$ cat src/rtl/pc_fetch_ctrl_if.sv
// Fetch-stage bus between the hazard/decode side and the PC sequencer.
// master drives stall/redirect/memory-ready; slave is the sequencer itself.
interface pc_fetch_ctrl_if;
  logic        stall;
  logic        branch_taken;
  logic [31:0] branch_target;
  logic        jump;
  logic [31:0] jump_target;
  logic        imem_ready;
  logic [31:0] pc_out;
  logic [31:0] pc_plus4;
  logic        imem_req;
  logic        fetch_valid;
  logic        if_flush;
  logic [31:0] fetch_count;
  logic        misalign_err;

  modport master (
    output stall, branch_taken, branch_target, jump, jump_target, imem_ready,
    input  pc_out, pc_plus4, imem_req, fetch_valid, if_flush, fetch_count, misalign_err
  );

  modport slave (
    input  stall, branch_taken, branch_target, jump, jump_target, imem_ready,
    output pc_out, pc_plus4, imem_req, fetch_valid, if_flush, fetch_count, misalign_err
  );
endinterface

$ cat src/rtl/pc_fetch_ctrl.sv
// Fetch-stage PC sequencer: sequential/branch/jump next-PC select, stall hold, redirect buffering.
// Optional PC_ALIGN_CHECK_EN: drop misaligned redirects and flag them in a sticky misalign_err.
module pc_fetch_ctrl #(
  parameter logic [31:0] RESET_PC = 32'h0000_0000
) (
  input logic           clock,
  input logic           reset,
  pc_fetch_ctrl_if.slave bus
);

  typedef enum logic {BOOT, RUN} state_t;

  state_t      state_q, state_d;
  logic        run;
  logic        redir_req;
  logic        redir;
  logic [31:0] raw_target;
  logic [31:0] redir_target;
  logic        accept;
  logic [31:0] next_pc;

  logic [31:0] pc_p0;
  logic [31:0] pend_target_p0;
  logic        pend_valid_p0;
  logic [31:0] fetch_count_p0;

  assign redir_req  = bus.jump | bus.branch_taken;
  assign raw_target = bus.jump ? bus.jump_target : bus.branch_target;

`ifdef PC_ALIGN_CHECK_EN
  logic misalign;
  logic err_p0;

  assign misalign     = redir_req & (raw_target[1:0] != 2'b00);
  assign redir        = redir_req & ~misalign;
  assign redir_target = raw_target;

  always_ff @(posedge clock or negedge reset) begin
    if (!reset)        err_p0 <= 1'b0;
    else if (misalign) err_p0 <= 1'b1;
  end

  assign bus.misalign_err = err_p0;
`else
  assign redir            = redir_req;
  assign redir_target     = raw_target & ~32'h0000_0003;
  assign bus.misalign_err = 1'b0;
`endif

  always_ff @(posedge clock or negedge reset) begin
    if (!reset) state_q <= BOOT;
    else        state_q <= state_d;
  end

  always_comb begin
    state_d = state_q;
    run     = 1'b0;
    unique case (state_q)
      BOOT: state_d = RUN;
      RUN:  run     = 1'b1;
      default: state_d = BOOT;
    endcase
  end

  assign accept = run & bus.imem_ready & ~bus.stall;

  // A fresh redirect beats a buffered one; the buffer beats sequential flow.
  always_comb begin
    next_pc = pc_p0 + 32'd4;
    if (redir)              next_pc = redir_target;
    else if (pend_valid_p0) next_pc = pend_target_p0;
  end

  // ---- stage p0: architectural PC, pending-redirect flag, retire counter
  always_ff @(posedge clock or negedge reset) begin
    if (!reset) begin
      pc_p0          <= RESET_PC;
      pend_valid_p0  <= 1'b0;
      fetch_count_p0 <= 32'd0;
    end else begin
      if (accept) begin
        pc_p0         <= next_pc;
        pend_valid_p0 <= 1'b0;
      end else if (redir) begin
        pend_valid_p0 <= 1'b1;
      end
      if (bus.fetch_valid) fetch_count_p0 <= fetch_count_p0 + 32'd1;
    end
  end

  // Target storage is qualified by pend_valid_p0, so it needs no reset.
  always_ff @(posedge clock) begin
    if (redir && !accept) pend_target_p0 <= redir_target;
  end

  assign bus.pc_out      = pc_p0;
  assign bus.pc_plus4    = pc_p0 + 32'd4;
  assign bus.imem_req    = run;
  assign bus.if_flush    = redir;
  assign bus.fetch_valid = accept & ~redir & ~pend_valid_p0;
  assign bus.fetch_count = fetch_count_p0;

endmodule

$ cat src/flat_wrapper.sv
// flat-port wrapper written by rule: the top's interface ports become plain ports
module pc_fetch_ctrl_flat 
#(
  parameter logic [31:0] RESET_PC = 32'h0000_0000
)
  (clock, reset, bus_stall, bus_branch_taken, bus_branch_target, bus_jump, bus_jump_target, bus_imem_ready, bus_pc_out, bus_pc_plus4, bus_imem_req, bus_fetch_valid, bus_if_flush, bus_fetch_count, bus_misalign_err);
  pc_fetch_ctrl_if bus_i ();
  input logic clock;
  input logic reset;
  input wire logic [$bits(bus_i.stall)-1:0] bus_stall;
  input wire logic [$bits(bus_i.branch_taken)-1:0] bus_branch_taken;
  input wire logic [$bits(bus_i.branch_target)-1:0] bus_branch_target;
  input wire logic [$bits(bus_i.jump)-1:0] bus_jump;
  input wire logic [$bits(bus_i.jump_target)-1:0] bus_jump_target;
  input wire logic [$bits(bus_i.imem_ready)-1:0] bus_imem_ready;
  output wire logic [$bits(bus_i.pc_out)-1:0] bus_pc_out;
  output wire logic [$bits(bus_i.pc_plus4)-1:0] bus_pc_plus4;
  output wire logic [$bits(bus_i.imem_req)-1:0] bus_imem_req;
  output wire logic [$bits(bus_i.fetch_valid)-1:0] bus_fetch_valid;
  output wire logic [$bits(bus_i.if_flush)-1:0] bus_if_flush;
  output wire logic [$bits(bus_i.fetch_count)-1:0] bus_fetch_count;
  output wire logic [$bits(bus_i.misalign_err)-1:0] bus_misalign_err;
  assign bus_i.stall = bus_stall;
  assign bus_i.branch_taken = bus_branch_taken;
  assign bus_i.branch_target = bus_branch_target;
  assign bus_i.jump = bus_jump;
  assign bus_i.jump_target = bus_jump_target;
  assign bus_i.imem_ready = bus_imem_ready;
  assign bus_pc_out = bus_i.pc_out;
  assign bus_pc_plus4 = bus_i.pc_plus4;
  assign bus_imem_req = bus_i.imem_req;
  assign bus_fetch_valid = bus_i.fetch_valid;
  assign bus_if_flush = bus_i.if_flush;
  assign bus_fetch_count = bus_i.fetch_count;
  assign bus_misalign_err = bus_i.misalign_err;
  pc_fetch_ctrl #(.RESET_PC(RESET_PC)) u_core (.clock(clock), .reset(reset), .bus(bus_i));
endmodule
$ cat config.mk
export PLATFORM = ihp-sg13g2
export DESIGN_NAME = pc_fetch_ctrl_flat
export DESIGN_NICKNAME = d
export VERILOG_FILES = /design/src/rtl/pc_fetch_ctrl_if.sv /design/src/rtl/pc_fetch_ctrl.sv /design/src/flat_wrapper.sv
export SDC_FILE = /design/constraint.sdc
export NUM_CORES = 1
export LEC_CHECK = 0
export BUFFER_PORTS_ARGS = -buffer_cell sg13g2_buf_2
export CAP_MARGIN = 0
export CORE_MARGIN = 20
export CORE_UTILIZATION = 54
export CTS_CLUSTER_DIAMETER = 30
export DETAILED_ROUTE_END_ITERATION = 12
export GPL_ROUTABILITY_DRIVEN = 0
export PLACE_DENSITY = 0.93
export REMOVE_ABC_BUFFERS = 1
export SLEW_MARGIN = 40
export SYNTH_ARGS = -nofsm -noshare
export SYNTH_HDL_FRONTEND = slang
export SYNTH_SLANG_ARGS = --single-unit
$ cat constraint.sdc
create_clock -name clock -period 2.1 [get_ports clock]
set_clock_uncertainty 0.2 [all_clocks]
set_input_delay 0.42 -clock clock [delete_from_list [all_inputs] [get_ports clock]]
set_output_delay 0.42 -clock clock [all_outputs]
set_load 0.05 [all_outputs]
==> results of run 1 <==
-- state kept, by name (all words and copies together) (netlist names) --
register	cells
u_core.pend_valid_p0	1
u_core.bus.fetch_count	32
u_core.state_q	1
u_core.pend_target_p0	30
u_core.bus.pc_out	30
-- routing by layer --
metal | share of wire | GRT usage | wire [µm]
Metal2 | 0.46 | 0.293 | 14100
Metal3 | 0.41 | 0.175 | 12700
Metal4 | 0.13 | 0.00664 | 3910
Metal5 | 0.0026 | 0 | 80
-- worst min-delay path by stage --
stage / endpoint
final: u_core.bus.fetch_count[31]$_DFFE_PN0P_
after global routing: u_core.bus.fetch_count[25]$_DFFE_PN0P_
after CTS: u_core.bus.fetch_count[31]$_DFFE_PN0P_
after detailed placement: u_core.bus.fetch_count[31]$_DFFE_PN0P_
after global placement: u_core.bus.fetch_count[31]$_DFFE_PN0P_
after floorplan: u_core.pend_target_p0[28]$_DFFE_PP_
-- through the flow --
| step | hold slack (ns) | utilization | TNS [ns] | cells | instance area (µm²) |
|---|---|---|---|---|---|
| 5_1_grt | 0.101 | 0.745 | -3.79 | 957 | 13500 |
| 4_1_cts | 0.0811 | 0.720 | -0.751 | 931 | 13100 |
| 6_report | 0.0779 | 0.745 | -2.11 | 957 | 13500 |
| 3_3_place_gp | 0.0706 | 0.663 | 0 | 887 | 12000 |
| 2_1_floorplan | 0.0611 | - | -57.44 | 637 | 9930 |
| 3_5_place_dp | 0.0717 | 0.663 | -0.0624 | 887 | 12000 |
-- logic make-up (layout without fill, tap and decap cells) --
kind of cell,Yosys count,in the layout,synth area share
AOI/OAI and AO/OA,153,153,0.147
xor gates and xnor gates,56,56,0.0792
buffers and inverters,85,346,0.0705
DFF,94,94,0.449
muxes,8,8,0.0141
other,2,36,0.00141
and+or+nand+nor,264,264,0.239
-- Yosys cell counts --
cell type,instances
a22oi_1,18
and2_1,17
xor2_1,14
inv_1,26
nor4_1,9
nor2b_1,26
tiehi,1
nor4_2,3
mux2_1,8
nand2_1,66
or3_2,1
buf_16,1
or3_1,2
nor3_2,2
buf_8,3
a221oi_1,14
dfrbpq_1,94
and4_1,9
tielo,1
and3_1,7
nand3b_1,7
nor2_1,36
a21oi_1,46
nor2_2,2
nand2b_1,7
nand3_1,24
o21ai_1,71
or2_1,6
buf_4,7
xnor2_1,42
buf_2,9
or4_1,3
a21o_1,4
nand4_1,22
nor3_1,15
buf_1,39
-- power by group through the flow --
stage / clock network (µW) / logic [µW] / registers, µW
2_1_floorplan: 0 / 515 / 2980
3_3_place_gp: 0 / 1130 / 2770
3_5_place_dp: 0 / 1150 / 2780
4_1_cts: 1030 / 1280 / 2770
5_1_grt: 1110 / 1450 / 2800
6_report: 1040 / 1390 / 2790
-- worst max-delay path, delay by kind of cell (launching register included) --
family	cells	cell delay [ns]
XOR/XNOR	1	0.17
AND/OR/NAND/NOR	3	0.53
flip-flops	1	0.21
buffers and inverters	4	0.42
-- what timing repair did --
action	CTS	global route
pin swaps	23	20
setup buffers	25	28
endpoints found under the setup margin	18	22
gates resized for setup	71	37
-- area by class of cell --
class / count / area (µm²)
clock buffer: 17 / 392
multi-input combinational: 481 / 5040
tie: 36 / 261
inverter: 26 / 145
timing repair buffer: 301 / 3050
clock inverter: 2 / 10.9
fill: 730 / 4630
sequential: 94 / 4630
==> results.py, run 1 <==
metrics = {
    "run_status": {
        "status": "finished, violations left",
        "violations": "max-fanout violations, negative setup slack",
    },
    "floorplan": {
        "fp.dieW_um": 178,
        "fp.dieArea_um2": 31600,
        "num_rows": 35,
        "initial_core_util": 0.565,
        "n_tap_cell": 0,
        "core_area_um2": 18200,
        "die_y_um": 178,
        "io_pins": 170,
    },
    "job": {
        "maxCapViolations": 0,
    },
    "cts": {
        "clock_path_buffers": 2,
        "tritoncts": "done",
        "cts-root-buf": "buf_4",
        "cts.sinks": 94,
        "cts-buffers-inserted": 17,
        "htree_levels": 4,
        "path_clk_slew_ns": 0.04,
        "holdBufCountCts": 0,
        "insertion_delay_ns": 0.34,
    },
    "cells_and_area": {
        "layout_common_cells": "149 x buf_2, 115 x buf_1, 81 x dfrbpq_1",
        "drive_above_1_share": 0.257,
        "num_antenna_cells": 0,
        "syn2layout_area_growth_pct": 31.8,
        "layout_commonest_cell": "buf_2",
        "nNetsFinal": 1027,
    },
    "worst_setup_path": {
        "cpMostUsedCell": "buf_8",
        "cp.required_ns": 1.48,
        "timing.reg2reg.setup_slack_ns": 0.33,
        "r2r-start": "u_core.state_q$_DFF_PN0_",
        "crit_chain": "and4_2 -> nand4_1 -> buf_2 -> buf_8 -> or3_2 -> xor2_1 -> inv_2 -> buf_8",
        "crit_type": "reg2out",
        "max_stage_delay_ns": 0.21,
        "crit_fanout": 5,
        "critPathSlowestCell": "dfrbpq_1",
        "cp-start-kind": "flip-flop",
        "crit_arrival_ns": 1.67,
        "rr_worst_depth": 8,
        "critPathLaunch": "u_core.bus.pc_out[5]$_DFFE_PN0P_",
        "end_kind": "output pin",
        "endpoint": "bus_pc_plus4[15]",
        "timing.rr.end": "u_core.bus.pc_out[20]$_DFFE_PN0P_",
    },
    "placement": {
        "dp_hpwl_um": 20500,
        "numPortBuffers": 160,
        "post-place-ws_ns": -0.0621,
    },
    "grt": {
        "grt_max_degree": 17,
        "antenna_found_initial": 0,
        "grt_pass1_wl_um": 40900,
        "track_usage": 0.115,
        "grt_overflow_total": 0,
        "grt_pass1_vias": 5591,
    },
    "timing": {
        "hold_viol": 0,
        "drv_fanout": 1,
        "layout_worst_path_cycle_share": 1.09,
        "slew_headroom": 0.881,
        "worstMarginPinSlew_ns": 0.299,
        "maxSlewViolCount": 0,
        "max_freq_mhz": 437,
        "postLayoutSetupSlackWorst_ns": -0.191,
        "setup_violations": 18,
        "rsz0062_at_grt": "yes",
        "min_period_ns": 2.29,
    },
    "logic_synthesis": {
        "yosys.area.top_type_share": 0.449,
        "syn_area_um2": 10300,
        "synth_top_area_cell": "dfrbpq_1",
        "syn_area_per_cell_um2": 15.5,
        "synth-seq-cells": 94,
        "seq_area_frac_synth": 0.449,
        "synth_cell_types": 36,
        "synthTopCellsByArea": "dfrbpq_1 45%, o21ai_1 6.3%, xnor2_1 5.9%",
        "yosysWarnings": 1,
        "netlist_instances": 662,
    },
    "route": {
        "num_vias": 6364,
        "postRouteAntennaNets": 0,
        "avgViaCountPerCell": 6.65,
        "drt-initial-drc-count": 529,
        "drc": 0,
        "routed_wl_um": 30800,
        "firstDrtPassIters": 5,
        "detail_route.wl_per_cell_um": 32.1,
    },
    "power": {
        "leakage_uw": 0.405,
        "swShare": 0.288,
        "p_comb_frac": 0.266,
        "total_power_uw": 5220,
        "ir_worst_vdd_uv": 8840,
        "internal_power_uw": 3710,
        "power.net_switching_uw": 1500,
        "clock_power_share": 0.200,
        "sequentialPowerShare": 0.534,
        "powerDensity_nw_per_um2": 386,
    },
    "min_path": {
        "hold_path_startpoint": "u_core.bus.fetch_count[31]$_DFFE_PN0P_",
        "min_path_type": "reg2reg",
        "worstHoldPathCells": 1,
    },
}
No activity file was read; power rests on OpenSTA's default activity.
==> inputs of run 2 (changes only) <==
- CORE_UTILIZATION: 54 -> 58
- GPL_ROUTABILITY_DRIVEN: 0 -> unset
- PLACE_DENSITY: 0.93 -> 0.95
- clock period: 2.1 -> 2.9 ns (I/O delays scaled with it)
==> run 2 against run 1 <==
  * Die area fell by 5.4%
  * Global-route usage down 0.74 points
  * Largest power group unchanged
  * Via count is 14% lower
  * The flow finishes with violations (max-fanout violations)
  * Sequential share of layout area up 3.3 points
  * Cell count is 7.8% lower
  * Routed wire length fell by 22%
  * First-iteration DRC count down 27%
  * Sequential cell count did not move
  * Register-to-register slack better by 0.62 ns
  * Highest routed layer unchanged
  * Total power fell by 32%
==> results.py, run 2 (synthesis results as in run 1) <==
metrics = {
    "route": {
        "wl_metal4_um": 1370,
        "firstDrtPassIters": 4,
        "postRouteAntennaNets": 0,
        "wl_metal3_um": 10800,
        "detail_route.wl_per_cell_um": 27.3,
        "drt-initial-drc-count": 384,
        "drc": 0,
        "num_vias": 5468,
        "wl_metal2_um": 11900,
        "avgViaCountPerCell": 6.20,
        "routed_wl_um": 24100,
    },
    "cts": {
        "cts.sinks": 94,
        "htree_levels": 4,
        "tritoncts": "done",
        "path_clk_slew_ns": 0.03,
        "clock_path_buffers": 2,
        "cts-buffers-inserted": 17,
        "holdBufCountCts": 0,
        "cts-root-buf": "buf_4",
        "insertion_delay_ns": 0.33,
    },
    "worst_setup_path": {
        "cp-start-kind": "flip-flop",
        "cp_num_buf_inv": 3,
        "cpMostUsedCell": "buf_1",
        "crit_arrival_ns": 1.99,
        "critPathLaunch": "u_core.bus.pc_out[7]$_DFFE_PN0P_",
        "rr_worst_depth": 7,
        "crit_fanout": 7,
        "r2r-start": "u_core.bus.pc_out[7]$_DFFE_PN0P_",
        "crit_cells": 7,
        "timing.rr.end": "u_core.bus.pc_out[20]$_DFFE_PN0P_",
        "critPathSlowestCell": "nor4_2",
        "critPathTopFamily": "simple AND/OR/NAND/NOR gates",
        "crit_type": "reg2out",
        "timing.reg2reg.setup_slack_ns": 0.95,
        "max_stage_delay_ns": 0.37,
        "endpoint": "bus_pc_plus4[20]",
        "crit_chain": "nand4_1 -> nor4_2 -> buf_1 -> buf_1 -> a21oi_1 -> or2_1 -> buf_2",
        "cp.required_ns": 2.12,
        "end_kind": "output pin",
    },
    "placement": {
        "dp_hpwl_um": 19400,
        "post-place-ws_ns": 0.529,
        "dp_cells": 863,
        "numPortBuffers": 160,
        "place_congestion": 0.596,
    },
    "min_path": {
        "min_path_type": "reg2reg",
    },
    "timing": {
        "layout_worst_path_cycle_share": 0.955,
        "worstMarginPinSlew_ns": 0.393,
        "hold_viol": 0,
        "min_period_ns": 2.77,
        "max_freq_mhz": 361,
        "hold_slack_ns": 0.0838,
        "slew_headroom": 0.843,
        "rsz0062_at_grt": "no",
        "maxSlewViolCount": 0,
        "setup_violations": 0,
        "drv_fanout": 1,
        "postLayoutSetupSlackWorst_ns": 0.130,
    },
    "power": {
        "internal_power_uw": 2570,
        "clock_power_share": 0.206,
        "total_power_uw": 3560,
        "swShare": 0.277,
        "leakage_uw": 0.371,
        "p_comb_frac": 0.227,
        "power.net_switching_uw": 987,
        "sequentialPowerShare": 0.568,
        "ir_worst_vdd_uv": 6510,
        "powerDensity_nw_per_um2": 290,
    },
    "grt": {
        "track_usage": 0.107,
        "grt_pass1_wl_um": 37000,
        "antenna_found_initial": 0,
        "grt_overflow_total": 0,
        "grt_max_degree": 17,
        "grt_pass1_vias": 5315,
    },
    "floorplan": {
        "fp.dieArea_um2": 29900,
        "die_y_um": 173,
        "initial_core_util": 0.603,
        "num_rows": 34,
        "io_pins": 170,
        "core_area_um2": 17000,
        "n_tap_cell": 0,
        "fp.dieW_um": 173,
    },
    "cells_and_area": {
        "num_antenna_cells": 0,
        "fillers": 805,
        "syn2layout_area_growth_pct": 19.5,
        "final_cells": 882,
        "largest_reg_flops": 32,
        "layout_common_cells": "161 x buf_2, 94 x dfrbpq_1, 71 x o21ai_1",
        "layout_commonest_cell": "buf_2",
        "drive_above_1_share": 0.211,
        "nNetsFinal": 952,
        "fin_util": 0.720,
    },
    "job": {
        "maxCapViolations": 0,
    },
    "run_status": {
        "status": "finished, violations left",
        "violations": "max-fanout violations",
    },
}
[run 2: worst min path at each step]
stage,end,cells after the start,startpoint
after floorplan,u_core.pend_target_p0[28]$_DFFE_PP_,2,u_core.pend_target_p0[28]$_DFFE_PP_
after global placement,u_core.bus.fetch_count[31]$_DFFE_PN0P_,1,u_core.bus.fetch_count[31]$_DFFE_PN0P_
after detailed placement,u_core.pend_target_p0[14]$_DFFE_PP_,2,u_core.pend_target_p0[14]$_DFFE_PP_
after CTS,u_core.pend_target_p0[14]$_DFFE_PP_,2,u_core.pend_target_p0[14]$_DFFE_PP_
after global routing,u_core.pend_target_p0[11]$_DFFE_PP_,2,u_core.pend_target_p0[11]$_DFFE_PP_
final,u_core.pend_target_p0[11]$_DFFE_PP_,2,u_core.pend_target_p0[11]$_DFFE_PP_
[run 2: per-layer routing]
layer,up-vias,track usage,part of all wire
Metal1,2767,-,-
Metal2,2490,0.268,0.49
Metal3,208,0.169,0.45
Metal4,3,0.00449,0.057
Metal5,-,0,0.00075
[run 2: stage by stage]
stage	setup TNS, ns	cell area (µm²)
finish	0	12300
global route	0	12300
CTS	0	12300
detailed placement	0	11900
global placement	0	11900
floorplan	-15.23	9930
[run 2: worst min-delay path, stage by stage (launching register included)]
cell and delay, ns:
dfrbpq_1 0.18, nand2_1 0.04, o21ai_1 0.04
[run 2: final cells by class]
| type | count | area, µm² | share of cell area |
|---|---|---|---|
| clock inverters | 2 | 10.9 | 0.000888 |
| multi-input cells | 481 | 4920 | 0.401 |
| clock buffers | 17 | 392 | 0.0320 |
| repair buffers | 226 | 1930 | 0.158 |
| tie cells | 36 | 261 | 0.0213 |
| inverters | 26 | 142 | 0.0115 |
| flip-flops and latches | 94 | 4600 | 0.376 |
[run 2: power groups by stage]
stage | Sequential, µW | Combinational [µW] | Clock [µW]
after floorplan | 2150 | 373 | 0
after global placement | 2030 | 783 | 0
after detailed placement | 2030 | 799 | 0
after CTS | 2020 | 804 | 745
after global routing | 2030 | 855 | 793
final | 2020 | 806 | 733
[run 2: what timing repair did]
action / in CTS / in global routing
endpoints found under the setup margin: 0 / 2
setup buffers: 0 / 0
gates resized for setup: 0 / 0
